`config.mk`:
```
export PLATFORM = asap7
export DESIGN_NAME = plic_gateway_bank
export DESIGN_NICKNAME = d
export VERILOG_FILES = /design/src/rtl/plic_gateway_bank.sv
export SDC_FILE = /design/constraint.sdc
export NUM_CORES = 1
export LEC_CHECK = 0
export BUFFER_PORTS_ARGS = -buffer_cell BUFx4_ASAP7_75t_R
export CORE_MARGIN = 2
export CORE_UTILIZATION = 40
export CORNER = BC
export DETAILED_ROUTE_END_ITERATION = 12
export HOLD_SLACK_MARGIN = 12.0
export PLACE_DENSITY = 0.71
export SYNTH_ARGS = -nofsm -noshare
export SYNTH_HDL_FRONTEND = slang
export SYNTH_SLANG_ARGS = --single-unit
```
`constraint.sdc`:
```
# times in ps, capacitances in fF
create_clock -name clock -period 89 [get_ports clock]
set_input_delay 13.35 -clock clock [delete_from_list [all_inputs] [get_ports clock]]
set_output_delay 13.35 -clock clock [all_outputs]
set_load 1 [all_outputs]
```
`src/rtl/plic_gateway_bank.sv`:
```
// Per-source PLIC interrupt gateways: each raw line becomes one pending bit that
// stays held until the hart claims it, and the source stays blocked until the hart completes it.
module plic_gateway_bank #(
  parameter int unsigned     NSRC      = 4,
  parameter int unsigned     IDW       = 3,
  parameter logic [NSRC-1:0] EDGE_MASK = '0
) (
  input  logic            clock,
  input  logic            reset,
  input  logic [NSRC-1:0] io_src,
  input  logic            io_claim_valid,
  input  logic [IDW-1:0]  io_claim_id,
  input  logic            io_complete_valid,
  input  logic [IDW-1:0]  io_complete_id,
  output logic [NSRC-1:0] io_ip,
  output logic [NSRC-1:0] io_inflight,
  output logic [NSRC-1:0] io_drop
);

  localparam int unsigned CNTW = 2;
  localparam int unsigned TOKW = 3;

  typedef enum logic [1:0] {
    IDLE     = 2'd0,
    PEND     = 2'd1,
    INFLIGHT = 2'd2
  } state_e;

  // The edge counter holds at most 3 queued edges.
  function automatic logic [CNTW-1:0] sat_cnt(input logic [TOKW-1:0] t);
    return (t > TOKW'(3)) ? CNTW'(3) : t[CNTW-1:0];
  endfunction

  for (genvar i = 0; i < NSRC; i++) begin : g_src
    localparam logic [IDW-1:0] SRC_ID  = IDW'(i + 1);
    localparam bit             IS_EDGE = EDGE_MASK[i];

    state_e          state_q, state_d;
    logic [CNTW-1:0] cnt_q, cnt_d;
    logic [TOKW-1:0] tokens;
    logic            prev_q;
    logic            rise;
    logic            req;
    logic            claim_hit;
    logic            complete_hit;
    logic            drop_d;
    logic            ip_q, inflight_q, drop_q;

    // IDs 0 and > NSRC never match any SRC_ID, so they are ignored for free.
    assign claim_hit    = io_claim_valid && (io_claim_id == SRC_ID);
    assign complete_hit = io_complete_valid && (io_complete_id == SRC_ID);
    assign rise         = IS_EDGE && io_src[i] && !prev_q;
    assign tokens       = TOKW'(cnt_q) + TOKW'(rise);
    assign req          = IS_EDGE ? (tokens != '0) : io_src[i];

    always_comb begin
      state_d = state_q;
      cnt_d   = '0;
      drop_d  = IS_EDGE && (tokens == TOKW'(4));
      case (state_q)
        IDLE:     if (req)          state_d = PEND;
        PEND:     if (claim_hit)    state_d = INFLIGHT;
        INFLIGHT: if (complete_hit) state_d = IDLE;
        default:                    state_d = IDLE;
      endcase
      // One queued edge is consumed when an idle gateway goes pending.
      if (IS_EDGE) begin
        if ((state_q == IDLE) && (tokens != '0)) cnt_d = sat_cnt(TOKW'(tokens - TOKW'(1)));
        else                                     cnt_d = sat_cnt(tokens);
      end
    end

    always_ff @(posedge clock) begin
      if (reset) begin
        state_q    <= IDLE;
        cnt_q      <= '0;
        prev_q     <= 1'b0;
        ip_q       <= 1'b0;
        inflight_q <= 1'b0;
        drop_q     <= 1'b0;
      end else begin
        state_q    <= state_d;
        cnt_q      <= cnt_d;
        prev_q     <= io_src[i];
        ip_q       <= (state_d == PEND);
        inflight_q <= (state_d == INFLIGHT);
        drop_q     <= drop_d;
      end
    end

    assign io_ip[i]       = ip_q;
    assign io_inflight[i] = inflight_q;
    assign io_drop[i]     = drop_q;
  end

endmodule

```
# Yosys cells after proc, flatten, opt, wreduce, memory -nomap -nowiden

Index checks and enable logic that the tools add are counted.

Eq/ne operators: 24
Multiplexer cells: 16
Reductions and logical operators: 12

Operator list:

| cell               | count |
|---|---|
| $mux 2             | 12 |
| $pmux 2 s3         | 4 |
| $eq 2x1->1 const B | 8 |
| $eq 2x2->1 const B | 8 |
| $eq 3x2->1 const B | 4 |
| $logic_and 1x1->1  | 8 |
| $logic_not 2->1    | 4 |
| $eq 3x1->1 const B | 2 |
| $eq 3x3->1 const B | 2 |

Register bits: 16
Input bits: 14
Output and inout port bits: 12
Logic and storage cells: 64

# Logic depth before layout (Yosys ltp)

Gate-level depths: netlist of the first run.

Word-level depth: 5
Gate-level depth with buffers: 3
Mapped depth without buffers: 3

# Worst setup path before layout of the first run

Ideal clock, no wire load.

Path type: register to register
From: register g_src[3].ip_q (netlist name)
To: register g_src[3].ip_q
Arrival: 89.8 ps
Buffers on the path: 0
Period minus slack after synthesis: 99.9 ps
Setup time: 10.1 ps
Data required time: 78.9 ps
Stages on the path, launching flop included: 3
Path slack: -10.9 ps
Cell sequence: DFFHQNx1 OR5x1 OA211x2

RTL lines:

| element              | line | source |
|---|---|---|
| to (signal assigned) | 85   | `ip_q <= (state_d == PEND);` |
| to (decl)            | 47   | `logic ip_q, inflight_q, drop_q;` |

# Worst setup path after layout of the first run

From: register g_src[3].ip_q
To: output port io_ip[3]

RTL lines:

| element   | line | source |
|---|---|---|
| to (decl) | 15   | `output logic [NSRC-1:0] io_ip,` |

No word-level cell between the ends.

==> impl_metrics.json, run 1 <==
{
  "rr_startpoint": "g_src[2].inflight_q",
  "grt_pass1_vias": 681,
  "finalSetupViolations": 16,
  "track_usage_pct": 3.39,
  "synth_top_area_share_pct": 32.7,
  "cts_buffers": 3,
  "areaGrowthSynthToFinish_pct": 61.8,
  "min_period_over_period_pct": 132,
  "critPathMaxFanout": 2,
  "die_w_um": 8.23,
  "path_clk_slew_ps": 11,
  "io_pins": 26,
  "overflow": 0,
  "holdWs_ps": 17.4,
  "hold_path_class": "input pin to flop",
  "ff2ff_path_depth": 4,
  "startpoint_type": "flop",
  "rsz0062_at_grt": "true",
  "std_cell_rows": 15,
  "hold_end": "g_src[0].state_q[1]",
  "gp_congestion": 0.527,
  "p_leak_nw": 7.61,
  "start_util_pct": 42.4,
  "swShare_pct": 25.4,
  "diodes": 0,
  "drv_slew": 0,
  "power.switching_w": 0.0000876,
  "clock-skew-final_ps": 0.0504,
  "power.internal_w": 0.000257,
  "crit_type": "flop to output pin",
  "worstHoldPathCells": 3,
  "drc": 0,
  "grt_max_degree": 7,
  "dp_slack_ps": -17.5,
  "violations": "negative setup slack",
  "top_layer": "M5",
  "relSlewSlack_pct": 91.2,
  "clock_sinks": 8,
  "ys_seq_elements": 8,
  "finalCriticalPeriod_ps": 117,
  "fillers": 95,
  "m3WireLength_um": 72,
  "synth_top_area_cell": "DFFHQNx1",
  "rrSetupSlack_ps": -24,
  "combPwrFrac_pct": 31.6,
  "wl_per_cell_um": 1.34,
  "die_y_um": 8.23,
  "clockBufferDepth": 2,
  "fin_tns_setup_ps": -288,
  "viasPerCell": 4.87,
  "core_area_um2": 16.8,
  "sequentialPowerShare_pct": 42.4,
  "ys_seq_area_share_pct": 32.7,
  "powerDensity_nw_per_um2": 29800,
  "cts_root_buf": "BUFx2",
  "hold_viol": 0,
  "nets": 117,
  "cts-htree-levels": 1,
  "arrival_ps": 104,
  "drtIter0Drc": 13,
  "fmax_mhz": 8530,
  "yosysWarnings": 1,
  "cap_viol_max_count": 0,
  "syn_inst": 67,
  "avgSynthCellArea_um2": 0.107,
  "wirelength_um": 176,
  "synth_area_leaders": "DFFHQNx1 33%, BUFx2 12%, INVx1 8.0%",
  "cp_data_required_time_ps": 76,
  "m2_length_um": 69,
  "setup_ws_ps": -28.2,
  "cts_tree": "done",
  "wl_m4_um": 30,
  "min_from": "io_claim_id[2]",
  "tightest_slew_ps": 28.0,
  "rr_endpoint": "g_src[2].inflight_q",
  "clock_latency_ps": 27,
  "syn_area_um2": 7.14,
  "dr_total_vias": 638,
  "drive_gt1_share_pct": 56.4,
  "die_area_um2": 67.7,
  "crit_path_end_kind": "output pin",
  "synth_cell_types": 19,
  "drt_pass1_iterations": 4,
  "dp_hpwl_um": 150,
  "port_buffers": 21,
  "ant_nets": 0,
  "peakVddDrop_mv": 7.99,
  "clock_power_share_pct": 26.0,
  "status": "complete, but fails checks",
  "grt_pass1_wl_um": 296
}
-- kinds of logic after synthesis --
| kind of cell | share of synthesized area (%) |
|---|---|
| buffers and inverters | 22.9 |
| and+or+nand+nor | 27.1 |
| AOI/OAI and AO/OA | 16.7 |
| DFF | 32.7 |
| other | 0.612 |
-- sequential cells by signal (all words and copies together), names as in the netlist --
name              flops
g_src.state_q         4
g_src.inflight_q      2
g_src.ip_q            2
-- cell usage after synthesis, drive strengths merged --
cell / count
OA211: 4
AND3: 4
DFFHQN: 8
AND4: 2
INV: 16
OR2: 1
OR5: 2
OR4: 4
AND2: 3
NAND2: 1
OAI22: 2
OA21: 2
AO32: 2
TIELO: 1
OR3: 3
BUF: 12
-- timing repair --
item | 4_1_cts | 5_1_grt
endpoints found under the setup margin | 16 | 16
setup buffers | 10 | 1
hold buffers | 2 | 0
pin swaps | 5 | 1
gates resized for setup | 12 | 0
hold endpoints to repair | 2 | 0
-- per-stage QoR --
step | util (%) | total power, W | instance area, um^2 | std cells
floorplan | - | 0.000197 | 7.28 | 70
global placement | 59.4 | 0.000237 | 10.0 | 115
detailed placement | 59.4 | 0.000238 | 10.0 | 115
CTS | 68.1 | 0.000345 | 11.5 | 130
global route | 68.7 | 0.000356 | 11.6 | 131
finish | 68.7 | 0.000345 | 11.6 | 131
-- routing by layer --
layer / vias to the layer above / global-route usage, %
M3: 39 / 6.16
M6: 0 / 0
M4: 10 / 3.02
M2: 308 / 6.41
M7: - / 0
M1: 281 / -
M5: 0 / 1.16
-- critical path, stage by stage, from the launching register on --
cell and delay (ps):
DFFHQNx1 40, INVx1 10, BUFx3 15, BUFx6f 11
-- worst max path at each step --
| stage | slack (ps) | from | to |
|---|---|---|---|
| after floorplan | -11 | g_src[3].ip_q | g_src[3].ip_q |
| final | -28 | g_src[3].ip_q | io_ip[3] |
| after global placement | -17 | io_claim_id[2] | g_src[3].ip_q |
| after global routing | -32 | g_src[3].ip_q | io_ip[3] |
| after CTS | -28 | g_src[3].ip_q | io_ip[3] |
| after detailed placement | -17 | io_claim_id[2] | g_src[3].ip_q |
-- layout by cell type (no fill, tap or decap) --
master,Yosys,routed
AO32x1,2,2
OA21x2,2,2
AND2x2,3,3
INVx3,1,1
INVx2,2,2
BUFx6f,0,5
OR4x2,1,1
INVx1,13,13
AND4x1,2,2
NAND2x1,1,1
BUFx4,0,13
OR2x4,1,1
BUFx2,12,5
BUFx3,0,16
OAI22x1,2,2
OR3x1,3,3
OR4x1,3,3
TIELOx1,1,4
DFFHQNx1,8,8
BUFx4f,0,4
OR5x1,2,2
AND3x1,4,4
OA211x2,4,4
-- power by group through the flow --
stage          clock [W]  sequential, W  combinational (W)
3_3_place_gp           0       0.000151          0.0000863
4_1_cts        0.0000908       0.000146           0.000108
5_1_grt        0.0000948       0.000147           0.000114
6_report       0.0000896       0.000146           0.000109
2_1_floorplan          0       0.000150          0.0000466
3_5_place_dp           0       0.000151          0.0000865
-- layout make-up --
| type | count | area [um^2] | area share, % |
|---|---|---|---|
| Clock buffer | 3 | 0.219 | 1.89 |
| Inverter | 16 | 0.758 | 6.56 |
| Multi-Input combinational cell | 30 | 3.13 | 27.1 |
| Sequential cell | 8 | 2.33 | 20.2 |
| Tap cell | 30 | 0.875 | 7.57 |
| Tie cell | 4 | 0.175 | 1.51 |
| Timing Repair Buffer | 40 | 4.07 | 35.2 |
Power figures use the tool's default switching activity.
==> run 2, diff against run 1 <==
- CORE_ASPECT_RATIO: unset -> 1.1
- SLEW_MARGIN: unset -> 40
==> run 2 against run 1 <==
The run still ends with negative setup slack unresolved; critical path depth did not move; combinational power fell by 6%; setup slack got worse by 3.3 ps; critical endpoint unchanged; largest cell class unchanged; largest power group unchanged.
==> impl_metrics.json, run 2 (synthesis gave the netlist of run 1 again) <==
{
  "status": "complete, but fails checks",
  "violations": "negative setup slack",
  "clockBufferDepth": 2,
  "fin_area_um2": 10.9,
  "nets": 108,
  "critPathMaxFanout": 3,
  "crit_type": "flop to output pin",
  "drv_slew": 0,
  "setup_ws_ps": -31.5,
  "cts_buffers": 3,
  "relSlewSlack_pct": 91.0,
  "clock_sinks": 8,
  "finalSetupViolations": 16,
  "startpoint_type": "flop",
  "ant_nets": 0,
  "rr_startpoint": "g_src[3].ip_q",
  "grt_pass1_vias": 633,
  "finalCriticalPeriod_ps": 121,
  "critPathSlowestCell": "DFFHQNx1",
  "path_clk_slew_ps": 11,
  "drc": 0,
  "grt_max_degree": 7,
  "cts_root_buf": "BUFx2",
  "cap_viol_max_count": 0,
  "layout_common_cells": "13 x BUFx4, 12 x INVx1, 8 x DFFHQNx1",
  "core_area_um2": 16.0,
  "std_cell_rows": 15,
  "viasPerCell": 4.93,
  "clock_latency_ps": 27,
  "overflow": 0,
  "hold_path_class": "input pin to flop",
  "die_area_um2": 67.7,
  "fmax_mhz": 8300,
  "cp_data_required_time_ps": 76,
  "largestRegisters": "g_src.state_q (4), g_src.inflight_q (2), g_src.ip_q (2)",
  "largest_reg_flops": 4,
  "drive_gt1_share_pct": 53.3,
  "track_usage_pct": 3.25,
  "placed_cell_area_um2": 9.91,
  "dp_slack_ps": -16.6,
  "critPathLaunch": "g_src[3].ip_q",
  "peakVddDrop_mv": 7.92,
  "grt_pass1_wl_um": 285,
  "min_from": "io_claim_id[2]",
  "wirelength_um": 169,
  "hold_viol": 0,
  "final_common_cell": "BUFx4",
  "cts-htree-levels": 1,
  "min_period_over_period_pct": 135,
  "path_cells": "INVx1 -> BUFx3 -> BUFx6f",
  "arrival_ps": 107,
  "dr_total_vias": 602,
  "largest-register": "g_src.state_q",
  "p_leak_nw": 6.87,
  "cts_tree": "done",
  "die_y_um": 8.43,
  "die_w_um": 8.03,
  "fillers": 86,
  "wl_per_cell_um": 1.39,
  "clock-skew-final_ps": 0.0780,
  "powerDensity_nw_per_um2": 31100,
  "areaGrowthSynthToFinish_pct": 52.7,
  "drtIter0Drc": 13,
  "port_buffers": 21,
  "crit_path_end_kind": "output pin",
  "start_util_pct": 44.7,
  "dp_hpwl_um": 144,
  "tightest_slew_ps": 28.8,
  "m2_length_um": 70,
  "gp_congestion": 0.533,
  "diodes": 0,
  "m3WireLength_um": 59,
  "drt_pass1_iterations": 2,
  "io_pins": 26,
  "max_stage_delay_ps": 42,
  "rsz0062_at_grt": "true",
  "wl_m4_um": 30
}
run 2: cell types whose count changed in the layout (fill, tap and decap cells not counted), sizes merged:
cell	previous run	this run
BUF	43	34
run 2: worst paths after layout:
kind	to	slack (ps)	depth (start not counted)
hold reg to reg	g_src[0].state_q[1]	47	2
hold / removal	g_src[2].inflight_q	17	3
setup reg to reg	g_src[3].inflight_q	-18	4
setup / recovery	io_ip[3]	-32	3
run 2: where the power goes:
part,switching (W),internal (W),leakage (nW),total [W]
clock network,0.0000443,0.0000451,0.130,0.0000894
registers,0.00000487,0.000142,1.29,0.000147
logic,0.0000374,0.0000652,5.45,0.000103
run 2: routing by layer:
layer  GRT usage, %  share of wire, %
M5             1.13               4.1
M4             3.48                18
M7                0                 0
M6                0                 0
M2             6.00                41
M3             5.50                35
run 2: layout make-up:
class / count / area (um^2) / share of cell area [%]
tap: 30 / 0.875 / 8.02
tie: 4 / 0.175 / 1.60
inverter: 16 / 0.773 / 7.09
multi-input combinational: 30 / 3.19 / 29.3
clock buffer: 3 / 0.219 / 2.01
sequential: 8 / 2.33 / 21.4
timing repair buffer: 31 / 3.34 / 30.6
run 2: critical path, delay by kind of cell, from the launching register on:
family   cells  cell delay, ps
flops        1              42
buf+inv      3              38
run 2: timing repair:
action                                  4_1_cts  5_1_grt
pin swaps                                     5        1
gates resized for setup                      14        1
setup buffers                                 2        1
endpoints found under the hold margin         2        0
cloned                                        0        0
endpoints found under the setup margin       16       16
hold buffers                                  2        0
run 2: per-stage QoR:
step / std cells / util (%) / hold WS, ps / power (W) / setup TNS [ps]
final: 122 / 68.3 / 17.5 / 0.000339 / -257
after global routing: 122 / 68.3 / 18.4 / 0.000349 / -301
after CTS: 121 / 67.4 / 17.7 / 0.000337 / -245
after detailed placement: 114 / 62.1 / 41.4 / 0.000237 / -112
after global placement: 114 / 62.1 / 41.2 / 0.000237 / -115
after floorplan: 70 / - / 19.7 / 0.000197 / -75.3
==> run 3, diff against run 2 <==
- CTS_BUF_LIST: unset -> BUFx16f_ASAP7_75t_R
==> run 3 against run 2 <==
The flow still finishes with violations (negative setup slack); die area did not move; setup slack improved by 1.6 ps; combinational power shrank 4%; critical path depth unchanged; critical endpoint unchanged; largest cell class is now multi-input gates.
==> impl_metrics.json, run 3 (synthesis gave the netlist of run 1 again) <==
{
  "drc": 0,
  "powerDensity_nw_per_um2": 54800,
  "final_common_cell": "BUFx4",
  "rsz0062_at_grt": "true",
  "min_from": "io_src[3]",
  "clockBufferDepth": 2,
  "rr_startpoint": "g_src[3].ip_q",
  "startpoint_type": "flop",
  "ant_nets": 0,
  "grt_use_m4_pct": 3.31,
  "largestRegisters": "g_src.state_q (4), g_src.inflight_q (2), g_src.ip_q (2)",
  "dp_hpwl_um": 144,
  "m2_length_um": 73,
  "die_area_um2": 67.7,
  "finalCriticalPeriod_ps": 119,
  "clock_sinks": 8,
  "m3WireLength_um": 63,
  "critPathLaunch": "g_src[3].ip_q",
  "crit_buf_inv": 3,
  "wl_per_cell_um": 1.46,
  "hold_viol": 0,
  "violations": "negative setup slack",
  "nets": 106,
  "placed_cell_area_um2": 9.91,
  "finalSetupViolations": 16,
  "path_cells": "INVx1 -> BUFx3 -> BUFx6f",
  "max_stage_delay_ps": 40,
  "fmax_mhz": 8410,
  "total_power_w": 0.000627,
  "largest-register": "g_src.state_q",
  "wl_m4_um": 27,
  "core_area_um2": 16.0,
  "path_clk_slew_ps": 6,
  "io_pins": 26,
  "drive_gt1_share_pct": 52.2,
  "layout_common_cells": "13 x BUFx4, 12 x INVx1, 8 x DFFHQNx1",
  "cts_tree": "done",
  "clock-skew-final_ps": 0.107,
  "gp_congestion": 0.533,
  "cp_top_family": "flip-flops",
  "overflow": 0,
  "drv_slew": 0,
  "critPathMaxFanout": 3,
  "drtIter0Drc": 22,
  "crit_type": "flop to output pin",
  "areaGrowthSynthToFinish_pct": 60.2,
  "tightest_slew_ps": 30.1,
  "hold_path_class": "input pin to flop",
  "min_period_over_period_pct": 134,
  "ctsHoldBuffers": 0,
  "diodes": 0,
  "cap_viol_max_count": 0,
  "cts-htree-levels": 1,
  "die_w_um": 8.03,
  "cts_root_buf": "BUFx16f",
  "grt_pass1_vias": 634,
  "status": "complete, but fails checks",
  "arrival_ps": 106,
  "track_usage_pct": 3.40,
  "relSlewSlack_pct": 90.6,
  "m2_usage_pct": 6.10,
  "use_m3_pct": 5.64,
  "cts_buffers": 3,
  "critPathSlowestCell": "DFFHQNx1",
  "grt_pass1_wl_um": 288,
  "crit_path_end_kind": "output pin",
  "cp_data_required_time_ps": 76,
  "drt_pass1_iterations": 2,
  "viasPerCell": 4.93,
  "dr_total_vias": 591,
  "busiest_layer": "M2",
  "setup_ws_ps": -30.0,
  "clock_latency_ps": 27,
  "grt_max_degree": 7,
  "die_y_um": 8.43,
  "fin_area_um2": 11.4,
  "fin_tns_setup_ps": -257,
  "start_util_pct": 44.7,
  "peakVddDrop_mv": 18.0,
  "largest_reg_flops": 4,
  "std_cell_rows": 15,
  "wirelength_um": 175,
  "p_leak_nw": 7.57,
  "port_buffers": 21
}
run 3: cell count changes in the layout (fill, tap and decap cells not counted):
cell,before,now
BUFx2,5,0
BUFx3,6,7
BUFx6f,6,5
BUFx16f,0,3
run 3: cell type report:
type / instances / area (um^2)
clock buffer: 3 / 0.962
sequential: 8 / 2.33
tap: 30 / 0.875
timing repair buffer: 29 / 3.13
tie: 4 / 0.175
fill: 85 / 4.52
multi-input combinational: 30 / 3.19
inverter: 16 / 0.773
run 3: path summary, 6_finish.rpt:
kind         slack [ps]                  end  depth (start not counted)
max                 -30             io_ip[3]                          3
min                  13        g_src[3].ip_q                          2
max reg2reg         -22  g_src[3].inflight_q                          4
min reg2reg          47  g_src[0].state_q[1]                          2
run 3: report_power, final:
| group | leakage, nW | internal [W] | switching, W |
|---|---|---|---|
| Combinational | 5.30 | 0.0000624 | 0.0000369 |
| Clock | 0.978 | 0.000306 | 0.0000730 |
| Sequential | 1.29 | 0.000144 | 0.00000498 |
| Total | 7.57 | 0.000512 | 0.000115 |
run 3: routing by layer:
layer / share of wire (%) / up-vias
M6: 0 / 0
M1: - / 259
M2: 42 / 291
M5: 6.3 / 0
M3: 36 / 31
M4: 15 / 10
M7: 0 / -
run 3: repair_timing:
item / in CTS / in global routing
endpoints found under the hold margin: 0 / 0
setup buffers: 2 / 1
setup endpoints to repair: 16 / 16
pin swaps: 5 / 1
resized for setup: 14 / 0
run 3: worst register-to-register path: stages (launching register included):
cell and delay [ps]:
DFFHQNx1 39, INVx1 13, BUFx3 14, AND3x1 17, AO32x1 17
run 3: metrics by stage:
step,hold WS [ps],setup WS [ps],instances,utilization (%)
5_1_grt,13.1,-32.2,120,71.7
4_1_cts,13.0,-28.9,119,71.1
3_5_place_dp,41.4,-16.6,114,62.1
6_report,13.3,-30.0,120,71.7
2_1_floorplan,19.7,-10.9,70,-
3_3_place_gp,41.2,-17.3,114,62.1
